<file path="src/rtl/wb_master_arbiter_pkg.sv">
// Shared definitions for the two-master Wishbone arbiter: bus field widths,
// FSM state encoding, default forced-completion data and the grant decision.
package wb_master_arbiter_pkg;

  localparam int ADR_W = 32;
  localparam int DAT_W = 32;
  localparam int SEL_W = 4;

  localparam logic [DAT_W-1:0] TIMEOUT_DATA_DEFAULT = 32'hFFFF_FFFF;

  typedef enum logic [1:0] {
    ST_IDLE = 2'd0,
    ST_BUSY = 2'd1,
    ST_TMO  = 2'd2
  } arb_state_e;

  // One-hot grant; on a tie the master that did not own the bus last time wins.
  function automatic logic [1:0] pick_grant(input logic [1:0] req, input logic last_owner);
    logic [1:0] g;
    g = 2'b00;
    if (req == 2'b11) begin
      g = last_owner ? 2'b01 : 2'b10;
    end else if (req[0]) begin
      g = 2'b01;
    end else if (req[1]) begin
      g = 2'b10;
    end
    return g;
  endfunction

endpackage

</file>
<file path="src/rtl/wb_timeout_counter.sv">
// Saturating stall counter for the bus watchdog; hit flags the cycle whose
// increment reaches LIMIT. LIMIT = 0 disables the watchdog entirely.
module wb_timeout_counter #(
  parameter int LIMIT = 255
) (
  input  logic clk,
  input  logic arstn,
  input  logic en,
  input  logic clr,
  output logic hit
);

  localparam int            CW    = (LIMIT > 0) ? $clog2(LIMIT + 1) : 1;
  localparam logic [CW-1:0] LIM   = CW'(LIMIT);
  localparam bit            WD_ON = (LIMIT != 0);

  logic [CW-1:0] count_reg;

  always_ff @(posedge clk or negedge arstn) begin
    if (!arstn) begin
      count_reg <= '0;
    end else if (clr) begin
      count_reg <= '0;
    end else if (en && (count_reg != LIM)) begin
      count_reg <= count_reg + 1'b1;
    end
  end

  assign hit = WD_ON && en && !clr && (count_reg >= (LIM - 1'b1));

endmodule

</file>
<file path="src/rtl/wb_master_arbiter.sv">
// Two-master round-robin Wishbone classic arbiter in front of the xbar master
// port; tenure lasts the whole cyc and a watchdog force-completes hung accesses.
module wb_master_arbiter
  import wb_master_arbiter_pkg::*;
#(
  parameter int               TIMEOUT_CYCLES = 255,
  parameter logic [DAT_W-1:0] TIMEOUT_DATA   = TIMEOUT_DATA_DEFAULT
) (
  input  logic             clk,
  input  logic             arstn,
  input  logic [ADR_W-1:0] m0_adr,
  input  logic [DAT_W-1:0] m0_wdat,
  input  logic             m0_we,
  input  logic             m0_stb,
  input  logic             m0_cyc,
  input  logic [SEL_W-1:0] m0_sel,
  output logic [DAT_W-1:0] m0_rdat,
  output logic             m0_ack,
  input  logic [ADR_W-1:0] m1_adr,
  input  logic [DAT_W-1:0] m1_wdat,
  input  logic             m1_we,
  input  logic             m1_stb,
  input  logic             m1_cyc,
  input  logic [SEL_W-1:0] m1_sel,
  output logic [DAT_W-1:0] m1_rdat,
  output logic             m1_ack,
  output logic [ADR_W-1:0] s_adr,
  output logic [DAT_W-1:0] s_wdat,
  output logic             s_we,
  output logic             s_stb,
  output logic             s_cyc,
  output logic [SEL_W-1:0] s_sel,
  input  logic [DAT_W-1:0] s_rdat,
  input  logic             s_ack,
  output logic [1:0]       grant,
  output logic             timeout_o
);

  arb_state_e       state_reg;
  logic [1:0]       grant_reg;
  logic             last_reg;

  logic             own_cyc;
  logic             own_stb;
  logic             own_we;
  logic [ADR_W-1:0] own_adr;
  logic [DAT_W-1:0] own_wdat;
  logic [SEL_W-1:0] own_sel;

  logic             in_busy;
  logic             in_tmo;
  logic             wd_en;
  logic             wd_clr;
  logic             wd_hit;
  logic [DAT_W-1:0] rdat_mux;
  logic [1:0]       ack_vec;

  // Grant is one-hot, so the owner's fields can be selected by priority.
  always_comb begin
    own_cyc  = 1'b0;
    own_stb  = 1'b0;
    own_we   = 1'b0;
    own_adr  = '0;
    own_wdat = '0;
    own_sel  = '0;
    if (grant_reg[1]) begin
      own_cyc  = m1_cyc;
      own_stb  = m1_stb;
      own_we   = m1_we;
      own_adr  = m1_adr;
      own_wdat = m1_wdat;
      own_sel  = m1_sel;
    end else if (grant_reg[0]) begin
      own_cyc  = m0_cyc;
      own_stb  = m0_stb;
      own_we   = m0_we;
      own_adr  = m0_adr;
      own_wdat = m0_wdat;
      own_sel  = m0_sel;
    end
  end

  assign in_busy = (state_reg == ST_BUSY);
  assign in_tmo  = (state_reg == ST_TMO);

  assign s_cyc  = in_busy & own_cyc;
  assign s_stb  = in_busy & own_cyc & own_stb;
  assign s_we   = own_we;
  assign s_adr  = own_adr;
  assign s_wdat = own_wdat;
  assign s_sel  = own_sel;

  // During the forced completion the slave is disconnected and its ack/data ignored.
  assign rdat_mux = in_tmo ? TIMEOUT_DATA : (in_busy ? s_rdat : '0);
  assign m0_rdat  = rdat_mux;
  assign m1_rdat  = rdat_mux;

  generate
    for (genvar gi = 0; gi < 2; gi++) begin : g_ack
      assign ack_vec[gi] = grant_reg[gi] & (in_tmo | (in_busy & s_ack));
    end
  endgenerate

  assign m0_ack    = ack_vec[0];
  assign m1_ack    = ack_vec[1];
  assign grant     = grant_reg;
  assign timeout_o = in_tmo;

  assign wd_en  = s_stb & ~s_ack;
  assign wd_clr = ~s_stb | s_ack;

  wb_timeout_counter #(
    .LIMIT (TIMEOUT_CYCLES)
  ) u_watchdog (
    .clk   (clk),
    .arstn (arstn),
    .en    (wd_en),
    .clr   (wd_clr),
    .hit   (wd_hit)
  );

  always_ff @(posedge clk or negedge arstn) begin
    if (!arstn) begin
      state_reg <= ST_IDLE;
      grant_reg <= 2'b00;
      last_reg  <= 1'b1;
    end else begin
      case (state_reg)
        ST_IDLE: begin
          if (m0_cyc || m1_cyc) begin
            grant_reg <= pick_grant({m1_cyc, m0_cyc}, last_reg);
            state_reg <= ST_BUSY;
          end
        end
        ST_BUSY: begin
          if (!own_cyc) begin
            last_reg  <= grant_reg[1];
            grant_reg <= 2'b00;
            state_reg <= ST_IDLE;
          end else if (wd_hit) begin
            state_reg <= ST_TMO;
          end
        end
        ST_TMO: begin
          if (own_cyc) begin
            state_reg <= ST_BUSY;
          end else begin
            last_reg  <= grant_reg[1];
            grant_reg <= 2'b00;
            state_reg <= ST_IDLE;
          end
        end
        default: begin
          grant_reg <= 2'b00;
          state_reg <= ST_IDLE;
        end
      endcase
    end
  end

endmodule

</file>
<file path="config.mk">
export PLATFORM = ihp-sg13g2
export DESIGN_NAME = wb_master_arbiter
export DESIGN_NICKNAME = d
export VERILOG_FILES = /design/src/rtl/wb_master_arbiter_pkg.sv /design/src/rtl/wb_timeout_counter.sv /design/src/rtl/wb_master_arbiter.sv
export SDC_FILE = /design/constraint.sdc
export NUM_CORES = 1
export LEC_CHECK = 0
export BUFFER_PORTS_ARGS = -buffer_cell sg13g2_buf_2
export CORE_ASPECT_RATIO = 2
export CORE_MARGIN = 20
export CORE_UTILIZATION = 33
export DETAILED_ROUTE_END_ITERATION = 10
export GPL_TIMING_DRIVEN = 0
export PLACE_DENSITY = 0.83
export SYNTH_ARGS = -nofsm -noshare
export SYNTH_HDL_FRONTEND = slang
export SYNTH_SLANG_ARGS = --single-unit
</file>
<file path="constraint.sdc">
create_clock -name clk -period 1 [get_ports clk]
set_clock_uncertainty 0.1 [all_clocks]
set_input_delay 0.15 -clock clk [delete_from_list [all_inputs] [get_ports clk]]
set_output_delay 0.15 -clock clk [all_outputs]
set_load 0.01 [all_outputs]
</file>
<file path="ihp-sg13g2_excerpts/config.mk">
# Some lines of ihp-sg13g2/config.mk
# The design's config.mk overrides what is set with ?=.
export DONT_USE_CELLS += \
sg13g2_lgcp_1 \
sg13g2_sighold \
sg13g2_slgcp_1 \
sg13g2_dfrbp_2
export IO_PLACER_V ?= Metal2
export IO_PLACER_H ?= Metal3
export CORE_MARGIN ?= 17.5
export PLACE_DENSITY ?= 0.65
export MIN_ROUTING_LAYER    ?= Metal2
export MAX_ROUTING_LAYER    ?= Metal5
</file>
<file path="ihp-sg13g2_excerpts/tech.lef">
# Some lines of ihp-sg13g2/lef/sg13g2_tech.lef
LAYER Metal2
  TYPE ROUTING ;
  DIRECTION VERTICAL ;
  PITCH 0.48 ;
  WIDTH 0.20 ;
END Metal2
LAYER Metal3
  TYPE ROUTING ;
  DIRECTION HORIZONTAL ;
  PITCH 0.42 ;
  WIDTH 0.20 ;
END Metal3
LAYER Metal4
  TYPE ROUTING ;
  DIRECTION VERTICAL ;
  PITCH 0.48 ;
  WIDTH 0.20 ;
END Metal4
LAYER Metal5
  TYPE ROUTING ;
  DIRECTION HORIZONTAL ;
  PITCH 0.42 ;
  WIDTH 0.20 ;
END Metal5
# Some lines of ihp-sg13g2/lef/sg13g2_stdcell.lef
SITE CoreSite
  CLASS CORE ;
  SIZE 0.48 BY 3.78 ;
END CoreSite
</file>
<file path="ihp-sg13g2_excerpts/setRC.tcl">
# Some lines of ihp-sg13g2/setRC.tcl
# kohm/um and pF/um, for estimates until the routed wires are extracted.
set_layer_rc -layer Metal2 -resistance 2.53519E-03 -capacitance 1.69121E-04
set_layer_rc -layer Metal3 -resistance 1.54329E-03 -capacitance 1.82832E-04
set_layer_rc -layer Metal4 -resistance 6.31424E-04 -capacitance 1.66454E-04
set_layer_rc -layer Metal5 -resistance 6.84051E-04 -capacitance 8.57431E-05
set_wire_rc -signal -resistance 2.07259E-03 -capacitance 1.73072E-04
set_wire_rc -clock -resistance 2.48603E-03 -capacitance 1.44812E-04
</file>
<file path="ihp-sg13g2_excerpts/cells.lib">
/* Parts of the Liberty data used for synthesis and timing (excerpt, values as in the source).
   Cells: for some kinds of gate, the type with the most instances after synthesis of run 1. Some
   cells of the worst setup path after synthesis of run 1 are included. Delay tables are given for
   some arcs of that path, cut to the rows and columns near its slews and loads. Of an arc's
   conditions, only those that set its delay on the path are kept. Other cells, attributes and
   tables are omitted. */
/* ihp-sg13g2/lib/sg13g2_stdcell_typ_1p20V_25C.lib */
library (sg13g2_stdcell_typ_1p20V_25C) {
  delay_model : table_lookup;
  capacitive_load_unit (1,pf);
  leakage_power_unit : "1pW";
  time_unit : "1ns";
  voltage_unit : "1V";
  nom_temperature : 25;
  nom_voltage : 1.2;
  operating_conditions (sg13g2_stdcell_typ_1p20V_25C) {
    process : 1;
    temperature : 25;
    voltage : 1.2;
  }
  lu_table_template (TIMING_DELAY_7x7ds1) {
    variable_1 : input_net_transition;
    variable_2 : total_output_net_capacitance;
  }
  cell (sg13g2_a21o_1) {
    area : 12.7008;
    pin (X) {
      direction : "output";
      function : "((A1*A2)+B1)";
      max_capacitance : 0.3;
      timing () {
        related_pin : "B1";
        timing_sense : positive_unate;
        timing_type : combinational;
        when : "(A1 * !A2)";
        cell_rise (TIMING_DELAY_7x7ds1) {
          index_1 ("0.0186, 0.0966");
          index_2 ("0.001, 0.0234");
          values ( \
            "0.0528939, 0.119182", \
            "0.0869486, 0.154797" \
          );
        }
      }
    }
    pin (A1) {
      direction : "input";
      capacitance : 0.00271758;
    }
    pin (A2) {
      direction : "input";
      capacitance : 0.00280734;
    }
    pin (B1) {
      direction : "input";
      capacitance : 0.00263163;
    }
  }
  cell (sg13g2_a22oi_1) {
    area : 10.8486;
    cell_leakage_power : 138.865;
    pin (Y) {
      direction : "output";
      function : "!((A1*A2)+(B1*B2))";
      max_capacitance : 0.3;
    }
    pin (A1) {
      direction : "input";
      capacitance : 0.00310361;
    }
    pin (A2) {
      direction : "input";
      capacitance : 0.00309569;
    }
    pin (B1) {
      direction : "input";
      capacitance : 0.00303787;
    }
    pin (B2) {
      direction : "input";
      capacitance : 0.00301539;
    }
  }
  cell (sg13g2_buf_1) {
    area : 7.2576;
    cell_leakage_power : 110.317;
    pin (X) {
      direction : "output";
      function : "A";
      max_capacitance : 0.3;
    }
    pin (A) {
      direction : "input";
      capacitance : 0.00226339;
    }
  }
  cell (sg13g2_buf_2) {
    area : 9.072;
    pin (X) {
      direction : "output";
      function : "A";
      max_capacitance : 0.6;
      timing () {
        related_pin : "A";
        timing_sense : positive_unate;
        timing_type : combinational;
        cell_rise (TIMING_DELAY_7x7ds1) {
          index_1 ("0.0186, 0.0966");
          index_2 ("0.001, 0.0468");
          values ( \
            "0.0560683, 0.126202", \
            "0.0935084, 0.164723" \
          );
        }
      }
    }
    pin (A) {
      direction : "input";
      capacitance : 0.00261926;
    }
  }
  cell (sg13g2_dfrbpq_1) {
    area : 48.9888;
    pin (Q) {
      direction : "output";
      function : "IQ";
      max_capacitance : 0.3;
      timing () {
        related_pin : "CLK";
        timing_sense : non_unate;
        timing_type : rising_edge;
        cell_rise (TIMING_DELAY_7x7ds1) {
          index_1 ("0.0186, 0.0966, 0.174");
          index_2 ("0.001, 0.0234, 0.039");
          values ( \
            "0.156312, 0.221556, 0.264872", \
            "0.193883, 0.259702, 0.303134", \
            "0.219552, 0.28525, 0.328671" \
          );
        }
      }
    }
    pin (CLK) {
      direction : "input";
      capacitance : 0.00276968;
    }
    pin (D) {
      direction : "input";
      capacitance : 0.00141962;
    }
    pin (RESET_B) {
      direction : "input";
      capacitance : 0.00508666;
    }
    ff (IQ,IQN) {
      clear : "RESET_B'";
      clocked_on : "CLK";
      next_state : "D";
    }
  }
  cell (sg13g2_inv_1) {
    area : 5.4432;
    cell_leakage_power : 63.0032;
    pin (Y) {
      direction : "output";
      function : "!(A)";
      max_capacitance : 0.3;
    }
    pin (A) {
      direction : "input";
      capacitance : 0.00286745;
    }
  }
  cell (sg13g2_nor2b_1) {
    area : 9.072;
    pin (Y) {
      direction : "output";
      function : "!(A+!B_N)";
      max_capacitance : 0.3;
      timing () {
        related_pin : "B_N";
        timing_sense : positive_unate;
        timing_type : combinational;
        cell_rise (TIMING_DELAY_7x7ds1) {
          index_1 ("0.0186, 0.0966");
          index_2 ("0.001, 0.0234");
          values ( \
            "0.0718906, 0.203199", \
            "0.105429, 0.236985" \
          );
        }
      }
    }
    pin (A) {
      direction : "input";
      capacitance : 0.00292348;
    }
    pin (B_N) {
      direction : "input";
      capacitance : 0.00226593;
    }
  }
}
</file>
---- After elaboration in Yosys (flattened, before gate mapping) ----
Index checks and enable logic that the tools add are counted.
operators by class
  reductions and logical operators ........ 11
  bitwise logic cells ..................... 11
  eq/ne operators ......................... 7
  muxes and demuxes ....................... 28
  order comparisons ....................... 1
  add/subtract/negate cells ............... 1
operators with widths
  kind                 number
  $mux 32              6
  $mux 2               9
  $mux 8               2
  $add 8x1->8 const B  1
  $ge 8x8->1 const B   1
  $mux 4               2
  $ne 8x8->1 const B   1
  $mux 1               7
  $and 1x1->1          6
  $pmux 2 s3           1
  $reduce_and 2->1     3
  $eq 2x2->1 const B   2
  $ne 2x2->1 const B   2
  $pmux 2 s2           1
  $logic_and 1x1->1    3
  $ne 3x2->1 const B   1
  $not 1->1            3
  $eq 2x1->1 const B   1
  $logic_not 2->1      1
  $or 1x1->1           2
  $reduce_bool 2->1    1
  $reduce_or 2->1      1
  $logic_not 1->1      1
  $logic_or 1x1->1     1
word-level totals
  bits in registers ....................... 13
  logic and storage cells ................. 63
  input bits .............................. 177

---- Depth between registers and ports, before layout ----
Gate-level depths: netlist of run 1.
  depth in word-level cells ............... 12
  depth in mapped cells ................... 6
  depth with buffers taken out ............ 4

---- Modules after synthesis ----
A second synthesis of run 1 with hierarchy kept.
second synthesis, totals
  cell total of the unflattened synthesis .. 320
  area, all modules ....................... 3,432.0 um2
modules (own cells, without submodules)
  module              sequential area each (um2)  cells each  instances  area each (um2)
  wb_master_arbiter   244.9                       272         1          2,646.3
  wb_timeout_counter  391.9                       48          1          785.6

---- Least setup slack after synthesis of run 1 ----
Ideal clock, no wire load.
  path type ............................... register to output
  start point ............................. register state_reg[1]
  end point ............................... output m1_rdat[22]
  cell stages (with the launch flop) ...... 7
  required time ........................... 0.750 ns
  arrival ................................. 0.777 ns
  path slack .............................. -0.027 ns
  path through ............................ dfrbpq_1 > buf_8 > nor2b_1 > buf_2 > buf_2 > a21o_1 > buf_1
RTL lines
  element                 RTL line                  text
  start, declared         wb_master_arbiter.sv:39   arb_state_e state_reg;
  start signal, assigned  wb_master_arbiter.sv:124  state_reg <= ST_IDLE;
  start signal, assigned  wb_master_arbiter.sv:132  state_reg <= ST_BUSY;
  start signal, assigned  wb_master_arbiter.sv:139  state_reg <= ST_IDLE;
  $eq 2x2->1              wb_master_arbiter.sv:84   assign in_tmo = (state_reg == ST_TMO);
  via timeout_o           wb_master_arbiter.sv:36   output logic timeout_o
  $mux 32                 wb_master_arbiter.sv:94   assign rdat_mux = in_tmo ? TIMEOUT_DATA : (in_busy ? s_rdat : '0);
  end, declared           wb_master_arbiter.sv:25   output logic [DAT_W-1:0] m1_rdat,
The timed path passes the listed nets, and every way through them passes these cells.

---- Final worst setup path of run 1 ----
  start point ............................. register grant_reg[0] (netlist: grant[0])
  end point ............................... output s_adr[30]
between the ends
  longest elaborated chain between the ends .. 2
ends and longest elaborated chain
  element                 RTL line                  text
  start, declared         wb_master_arbiter.sv:40   logic [1:0] grant_reg;
  start signal, assigned  wb_master_arbiter.sv:131  grant_reg <= pick_grant({m1_cyc, m0_cyc}, last_reg);
  $mux 32                 wb_master_arbiter.sv:73   end else if (grant_reg[0]) begin
  $mux 32                 wb_master_arbiter.sv:66   if (grant_reg[1]) begin
  end, declared           wb_master_arbiter.sv:27   output logic [ADR_W-1:0] s_adr,
No other way between the ends.

---- Use of the excerpt's cells after synthesis of run 1 ----
instances and area
  library cell                   number  total area (um2)
  inv_1                          73      397.4
  a22oi_1                        71      770.3
  buf_1                          39      283.0
  a21o_1                         36      457.2
  buf_2                          14      127.0
  dfrbpq_1                       13      636.9
  nor2b_1                        6       54.4
  types not in the excerpt (20)  57      626.0
  all cells                      309     3,352.1

---- Cell delays on the worst setup path before layout of run 1 ----
Ideal clock, no wire load.
start of the path
  path type ............................... register to output
  launch clock arrival .................... 0.0000 ns
arcs
  library cell  timing arc  edge in and out  slew at the input (ns)  fanout  load (pF)  cell delay (ns)
  dfrbpq_1      CLK to Q    rise to rise     0.0000                  1       0.0087     0.1698
  buf_8         A to X      rise to rise     0.0467                  10      0.0288     0.0805
  nor2b_1       B_N to Y    rise to rise     0.0290                  1       0.0027     0.0861
  buf_2         A to X      rise to rise     0.0510                  8       0.0226     0.1049
  buf_2         A to X      rise to rise     0.0578                  10      0.0343     0.1262
  a21o_1        B1 to X     rise to rise     0.0803                  2       0.0123     0.1139
  buf_1         A to X      rise to rise     0.0643                  1       0.0100     0.0957
at the end point
  arrival ................................. 0.7770 ns
  required time ........................... 0.7500 ns
  path slack .............................. -0.0270 ns

==> results of run 1 <==
through the flow:
| stage | util, % | cells | setup TNS (ns) | worst slack [ns] | cell area, sq um |
|---|---|---|---|---|---|
| after global placement | 63.6 | 625 | -7.29 | -0.148 | 6320 |
| after global routing | 83.1 | 690 | -31.74 | -0.290 | 8250 |
| final | 83.1 | 690 | -25.18 | -0.252 | 8250 |
| after floorplan | - | 309 | 0 | 0.00749 | 3450 |
| after CTS | 78.5 | 676 | -25.73 | -0.239 | 7800 |
| after detailed placement | 65.2 | 647 | -46.66 | -0.556 | 6480 |
layer usage:
layer | wire length [microns] | GRT usage [%] | up-vias | share of wire [%]
Metal1 | - | - | 1798 | -
Metal2 | 11900 | 36.0 | 1846 | 54
Metal3 | 8490 | 17.1 | 227 | 39
Metal4 | 1500 | 0.213 | 0 | 6.8
Metal5 | 0 | 0 | - | 0
final timing paths:
path | to | from | slack [ns]
max in group asynchronous | u_watchdog.count_reg[1] | arstn | 0.43
worst max register to register | u_watchdog.count_reg[1] | state_reg[1] | -0.15
worst min register to register | u_watchdog.count_reg[7] | u_watchdog.count_reg[7] | 0.19
worst min-delay path | state_reg[1] | s_ack | 0.1
min in group asynchronous | state_reg[0] | arstn | 0.26
worst max-delay path | s_adr[30] | grant[0] | -0.25
cell type report:
cell class / instances / share of cell area, %
timing repair buffer: 380 / 52.9
multi-input combinational: 165 / 22.4
buffer: 55 / 11.1
sequential: 13 / 7.80
inverter: 73 / 4.81
clock buffer: 3 / 0.857
clock inverter: 1 / 0.0659
layout by cell type, fill, tap and decap left out, types with 4 or more instances in the layout:
| cell type | n |
|---|---|
| inv_1 | 74 |
| nand2_1 | 4 |
| a21o_1 | 36 |
| nor2b_2 | 4 |
| buf_8 | 23 |
| buf_2 | 327 |
| dfrbpq_1 | 9 |
| buf_16 | 31 |
| and2_1 | 4 |
| a22oi_1 | 71 |
| buf_4 | 4 |
| dfrbpq_2 | 4 |
| a21oi_1 | 7 |
| buf_1 | 53 |
| o21ai_1 | 8 |
| nor2_1 | 6 |
| and3_1 | 5 |
power breakdown:
| group | internal, W | switching (W) | total (W) |
|---|---|---|---|
| combinational | 0.00366 | 0.00273 | 0.00639 |
| sequential | 0.000817 | 0.0000456 | 0.000863 |
| clock | 0.000224 | 0.000118 | 0.000343 |
kinds of logic after synthesis:
| kind of cell | Yosys count |
|---|---|
| muxes | 2 |
| DFF | 13 |
| and+or+nand+nor | 40 |
| AOI/OAI and AO/OA | 123 |
| buffers and inverters | 131 |
cell usage after synthesis:
library cell	instances	area [sq um]
nor3_2	2	32.7
nand3_1	1	9.07
a21o_1	36	457
and3_1	5	63.5
nor2b_1	6	54.4
nand4_1	1	10.9
o21ai_1	8	72.6
inv_1	73	397
buf_4	3	43.5
nor4_2	1	21.8
buf_1	39	283
nand2_1	4	29.0
buf_8	2	47.2
mux2_1	2	36.3
or3_1	2	25.4
nor4_1	1	10.9
nor2_1	7	50.8
and2_1	4	36.3
nand3b_1	1	12.7
or2_1	1	9.07
nand2b_1	2	18.1
nor3_1	1	9.07
buf_2	14	127
or3_2	1	14.5
dfrbpq_1	13	637
a22oi_1	71	770
a21oi_1	8	72.6
critical path: stages, from the launching register on:
cell and delay, ns:
dfrbpq_2 0.18, nor2b_2 0.17, buf_8 0.12, buf_16 0.07, buf_16 0.06, buf_16 0.06
a22oi_1 0.06, inv_1 0.07, buf_8 0.08
timing repair:
action,4_1_cts,5_1_grt
setup endpoints to repair,151,150
endpoints found under the hold margin,0,0
setup buffers,26,17
pin swaps,61,51
resized for setup,118,39
==> flow_summary.toml, run 1 <==
[detailed_routing]
drc_errors = 0
drt_wl_total_mm = 21.9
ant_nets = 0
vias = 3871
drt-initial-drc-count = 386
routedWlPerCell_microns = 31.8
via_per_inst = 5.61
drtPass1Iterations = 4

[sta]
worstMarginPinSlew_ns = 0.225
drv_fanout = 0
layout_min_cycle_time_ns = 1.25
finalCritPeriodShare_pct = 125
rsz0062_at_grt = "yes"
clock.fmax_mhz = 799
setup_viol = 150
setup_slack_ns = -0.252
relSlewSlack_pct = 91.0
drv_slew = 0
worst_hold_slack_ns = 0.0994
hold_viol_final = 0

[synth]
synth_compound_area_share_pct = 40.9
muxShareOfSynthArea_pct = 1.08
synth.ff_latch_count = 13
synth_comb_area_leader = "compound AO/OA/AOI/OAI gates"
synthCells = 309
synthesis.nets = 486
yosysSeqAreaShare_pct = 19.0
synth_cell_types = 27
synth_xor_area_share_pct = 0
syn_area_sq_mm = 0.00335
syn_area_per_cell_sq_um = 10.9
synth_warnings = 1
synthSimpleGateAreaFrac_pct = 12.2

[global_routing]
grt_max_degree = 11
grt_overflow = 0
grt_antenna_before_repair = 0
grt_usage_pct = 12.7
grt_pass1_wl_mm = 27.3
grt_pass1_vias = 3271

[pwr]
p_leak_nw = 229
total_power_w = 0.00759
powerDensity_mw_per_mm2 = 920
ir_drop_mv = 15.9

[floorplanning]
top_level_ports = 317
start_util_pct = 33.8
tapCellCount = 0
die_w_microns = 111
num_rows = 37
coreArea_sq_mm = 0.00994
die_h_microns = 183
dieArea_sq_mm = 0.0203

[critical_path]
worstPathRequired_ns = 0.75
critPathMaxFanout = 8
arrival_ns = 1.00
cp-start-kind = "flop"
r2r.worst_path.cells = 7
crit_type = "flop to output port"
crit_path_end_kind = "output port"

[clocking]
cts_tree = "done"
cts_buffers = 3
hold_buffers = 0
path_clk_slew_ns = 0.03
cts.sink_count = 13
cts_buffer_depth = 2
cts_root_buf = "buf_8"
htree_num_levels = 1
insertion_delay_ns = 0.13

[min_path]
min_delay_path_depth = 2
hp-class = "primary input to flop"

[cells_and_area]
diodes = 0
synthToLayoutAreaGrowth_pct = 146
drive_gt1_share_pct = 58.0
fill_cells = 351
nets = 868
regArea_sq_um = 644
multi_input_area_sq_mm = 0.00185
largest_reg_flops = 8

[place]
globalplace.congestion = 0.668
dp_hpwl_mm = 17.1
io_buffers = 316

[job]
max-cap-violations = 0

[outcome]
violations = "negative setup slack"
status = "finished with violations"
Note: power is estimated with default switching activity, not from simulation.
==> run 2: changes to the inputs <==
--- a/config.mk
+++ b/config.mk
@@ -12,6 +12,7 @@
 export DETAILED_ROUTE_END_ITERATION = 10
 export GPL_TIMING_DRIVEN = 0
 export PLACE_DENSITY = 0.83
+export RECOVER_POWER = 50
 export SYNTH_ARGS = -nofsm -noshare
 export SYNTH_HDL_FRONTEND = slang
 export SYNTH_SLANG_ARGS = --single-unit
==> flow_summary.toml, run 2 (same netlist as run 1, synthesis figures left out) <==
[detailed_routing]
ant_nets = 0
drt-initial-drc-count = 384
vias = 3865
drc_errors = 0
drtPass1Iterations = 4
via_per_inst = 5.60
routedWlPerCell_microns = 31.8
drt_wl_total_mm = 21.9

[clocking]
hold_buffers = 0
cts_buffer_depth = 2
cts_root_buf = "buf_8"
htree_num_levels = 1
cts.sink_count = 13
insertion_delay_ns = 0.13
cts_tree = "done"
path_clk_slew_ns = 0.03
cts_buffers = 3

[critical_path]
cp_slowest_cell = "dfrbpq_2"
arrival_ns = 1.00
worstPathRequired_ns = 0.75
cp-start-kind = "flop"
crit_path_end_kind = "output port"
path_common_cell = "buf_16"
max_stage_delay_ns = 0.18
crit_type = "flop to output port"
critPathMaxFanout = 8
path_cells = "nor2b_2 -> buf_8 -> buf_16 -> buf_16 -> buf_16 -> a22oi_1 -> inv_1 -> buf_8"

[cells_and_area]
largest_reg_flops = 8
mostFrequentLayoutCells = "buf_2 (326), inv_1 (74), a22oi_1 (71)"
final_common_cell = "buf_2"
synthToLayoutAreaGrowth_pct = 146
design_area_sq_mm = 0.00825
nets = 868
drive_gt1_share_pct = 57.8
fill_cells = 352
diodes = 0
stdcell_count = 690

[floorplanning]
coreArea_sq_mm = 0.00994
start_util_pct = 33.8
die_h_microns = 183
top_level_ports = 317
dieArea_sq_mm = 0.0203
tapCellCount = 0
num_rows = 37
die_w_microns = 111

[sta]
hold_viol_final = 0
drv_slew = 0
layout_min_cycle_time_ns = 1.25
worstMarginPinSlew_ns = 0.225
setup-tns-final_ns = -25.19
relSlewSlack_pct = 91.0
setup_viol = 150
finalCritPeriodShare_pct = 125
clock.fmax_mhz = 799
drv_fanout = 0
setup_slack_ns = -0.252
rsz0062_at_grt = "yes"
worst_hold_slack_ns = 0.0993

[job]
max-cap-violations = 0

[global_routing]
grt_pass1_wl_mm = 27.3
grt_antenna_before_repair = 0
grt_max_degree = 11
grt_pass1_vias = 3271
grt_overflow = 0
grt_usage_pct = 12.7

[place]
place_area_sq_mm = 0.00648
globalplace.congestion = 0.668
dp_hpwl_mm = 17.1
place_inst = 647
io_buffers = 316

[outcome]
violations = "negative setup slack"
status = "finished with violations"

[pwr]
ir_drop_mv = 15.9
p_leak_nw = 228
powerDensity_mw_per_mm2 = 920

[min_path]
hp-class = "primary input to flop"
[run 2: cell types whose count changed in the layout (fill, tap and decap cells not counted)]
cell,previous run,this run
buf_1,53,54
buf_2,327,326
[run 2: worst max-delay path: cells and delay by family (launching register included)]
family / cells / cell delay (ns)
simple gates: 1 / 0.17
flops: 1 / 0.18
buf+inv: 6 / 0.46
compound gates: 1 / 0.06
[run 2: where the power goes]
part           total, W  internal (W)  switching (W)
Combinational   0.00638       0.00366        0.00272
Sequential     0.000863      0.000817      0.0000456
Clock          0.000343      0.000224       0.000119
[run 2: cell type report]
cell class / count / area [sq um] / area share (%)
timing repair buffer: 380 / 4370 / 52.9
multi-input combinational: 165 / 1850 / 22.4
buffer: 55 / 918 / 11.1
sequential: 13 / 644 / 7.81
inverter: 73 / 397 / 4.82
clock buffer: 3 / 70.8 / 0.858
clock inverter: 1 / 5.44 / 0.0660
[run 2: per-stage QoR]
stage               power, W  worst slack (ns)  utilization, %
global route         0.00793            -0.290            83.1
detailed placement   0.00513            -0.556            65.2
global placement     0.00490            -0.148            63.6
CTS                  0.00696            -0.239            78.5
floorplan            0.00300           0.00749               -
finish               0.00759            -0.252            83.1
[run 2: timing repair]
item                                    CTS  global route
endpoints found under the setup margin  151           150
resized for setup                       118            39
setup buffers                            26            17
pin swaps                                61            51
[run 2: metal layers]
metal   track usage, %  routed length (microns)
Metal2            36.0                    12000
Metal3            17.1                     8490
Metal4           0.213                     1490
Metal5               0                        0
[run 2: worst paths after layout]
kind                                    startpoint                       to  slack, ns  cells after the start
min                                          s_ack             state_reg[1]        0.1                      2
min in group asynchronous                    arstn             state_reg[0]       0.27                      2
max reg2reg                           state_reg[1]  u_watchdog.count_reg[1]      -0.15                      7
min reg2reg                u_watchdog.count_reg[7]  u_watchdog.count_reg[7]       0.19                      2
max in group asynchronous                    arstn  u_watchdog.count_reg[1]       0.41                      2
max                                       grant[0]                s_adr[30]      -0.25                      8
==> run 3: changes to the inputs <==
--- a/config.mk
+++ b/config.mk
@@ -10,7 +10,6 @@
 export CORE_MARGIN = 20
 export CORE_UTILIZATION = 33
 export DETAILED_ROUTE_END_ITERATION = 10
-export GPL_TIMING_DRIVEN = 0
 export PLACE_DENSITY = 0.83
 export RECOVER_POWER = 50
 export SYNTH_ARGS = -nofsm -noshare
==> flow_summary.toml, run 3 (same netlist as run 1, synthesis figures left out) <==
[pwr]
p_leak_nw = 264
powerDensity_mw_per_mm2 = 882
ir_drop_mv = 14.3

[critical_path]
crit_type = "flop to output port"
path_cells = "nor2b_2 -> buf_8 -> buf_16 -> a22oi_1 -> inv_1 -> buf_2"
worstPathRequired_ns = 0.75
crit_path_end_kind = "output port"
cp_slowest_cell = "dfrbpq_1"
critPathMaxFanout = 6
arrival_ns = 0.90
cp.depth = 6
cp_num_buf_inv = 4
max_stage_delay_ns = 0.18
cp_top_family = "buffers and inverters"
cp-start-kind = "flop"
r2r.worst_path.cells = 7

[sta]
layout_min_cycle_time_ns = 1.15
worstMarginPinSlew_ns = 0.228
drv_fanout = 0
setup_viol = 149
finalCritPeriodShare_pct = 115
hold_viol_final = 0
drv_slew = 0
rsz0062_at_grt = "yes"
setup_slack_ns = -0.150
setup-tns-final_ns = -13.75
worst_hold_slack_ns = 0.0812
clock.fmax_mhz = 870
relSlewSlack_pct = 90.9

[place]
place_inst = 626
place_area_sq_mm = 0.00633
io_buffers = 316
dp_hpwl_mm = 16.1
globalplace.congestion = 0.669

[cells_and_area]
largest_reg_flops = 8
synthToLayoutAreaGrowth_pct = 106
stdcell_count = 643
diodes = 0
nets = 821
fin_util_pct = 69.6
drive_gt1_share_pct = 58.9
design_area_sq_mm = 0.00691
final_common_cell = "buf_2"
mostFrequentLayoutCells = "buf_2 (333), inv_1 (74), a22oi_1 (71)"

[detailed_routing]
wl_metal4_microns = 761
via_per_inst = 5.24
dr_wl_metal3_mm = 7.60
drt_wl_total_mm = 18.2
drt-initial-drc-count = 236
drc_errors = 0
routedWlPerCell_microns = 28.4
drtPass1Iterations = 5
wl_metal2_mm = 9.88
vias = 3369
ant_nets = 0

[clocking]
cts.sink_count = 13
cts_root_buf = "buf_8"
htree_num_levels = 1
insertion_delay_ns = 0.13
path_clk_slew_ns = 0.03
cts_tree = "done"
hold_buffers = 0
cts_buffer_depth = 2
cts_buffers = 3

[global_routing]
grt_max_degree = 9
grt_pass1_vias = 3121
grt_overflow = 0
grt_antenna_before_repair = 0
grt_pass1_wl_mm = 24.9
grt_usage_pct = 11.4

[floorplanning]
start_util_pct = 33.8
tapCellCount = 0
num_rows = 37
die_w_microns = 111
die_h_microns = 183
coreArea_sq_mm = 0.00994
dieArea_sq_mm = 0.0203
top_level_ports = 317

[min_path]
min_delay_path_depth = 2
hp-class = "primary input to flop"

[outcome]
violations = "negative setup slack"
status = "finished with violations"

[job]
max-cap-violations = 0
[run 3: changes by cell type in the layout (fill, tap and decap cells not counted), moves of 2 or more]
cell | previous run | this run
buf_1 | 54 | 25
dfrbpq_2 | 4 | 2
buf_16 | 31 | 4
buf_2 | 326 | 333
dfrbpq_1 | 9 | 11
[run 3: worst register-to-register path, stage by stage (launching register included)]
cell and delay, ns:
dfrbpq_1 0.18, buf_2 0.10, buf_8 0.08, nand3b_1 0.11, a21o_1 0.15, buf_1 0.09
o21ai_1 0.04, a21o_1 0.11
[run 3: worst paths after layout]
check / startpoint / end / slack (ns)
min in group asynchronous: arstn / u_watchdog.count_reg[2] / 0.23
worst max-delay path: grant[0] / s_adr[25] / -0.15
worst min-delay path: s_ack / state_reg[1] / 0.08
max in group asynchronous: arstn / last_reg / 0.28
worst min register to register: u_watchdog.count_reg[7] / u_watchdog.count_reg[7] / 0.19
worst max register to register: grant[0] / grant[0] / -0.08
[run 3: routing by layer]
metal | up-vias | track usage [%] | share of wire [%]
Metal3 | 139 | 16.3 | 42
Metal1 | 1704 | - | -
Metal2 | 1526 | 30.9 | 54
Metal5 | - | 0 | 0
Metal4 | 0 | 0.189 | 4.2
[run 3: layout make-up]
cell class	instances	area, sq um
timing repair buffer	388	3950
fill	482	3020
multi-input combinational	165	1850
sequential	13	640
inverter	73	397
clock buffer	3	70.8
clock inverter	1	5.44
[run 3: report_power, final]
part | internal (W) | total, W | switching, W
Sequential | 0.000814 | 0.000844 | 0.0000302
Clock | 0.000224 | 0.000346 | 0.000121
Combinational | 0.00262 | 0.00490 | 0.00229
Total | 0.00366 | 0.00609 | 0.00244
[run 3: stage by stage]
stage,total power [W],worst slack (ns)
6_report,0.00609,-0.150
5_1_grt,0.00645,-0.196
2_1_floorplan,0.00300,0.00749
3_3_place_gp,0.00492,-0.0444
3_5_place_dp,0.00501,-0.108
4_1_cts,0.00594,-0.137
[run 3: timing repair]
item                       4_1_cts  5_1_grt
pin swaps                       48       15
setup endpoints to repair      150      151
setup buffers                   10        3
resized for setup               42       12
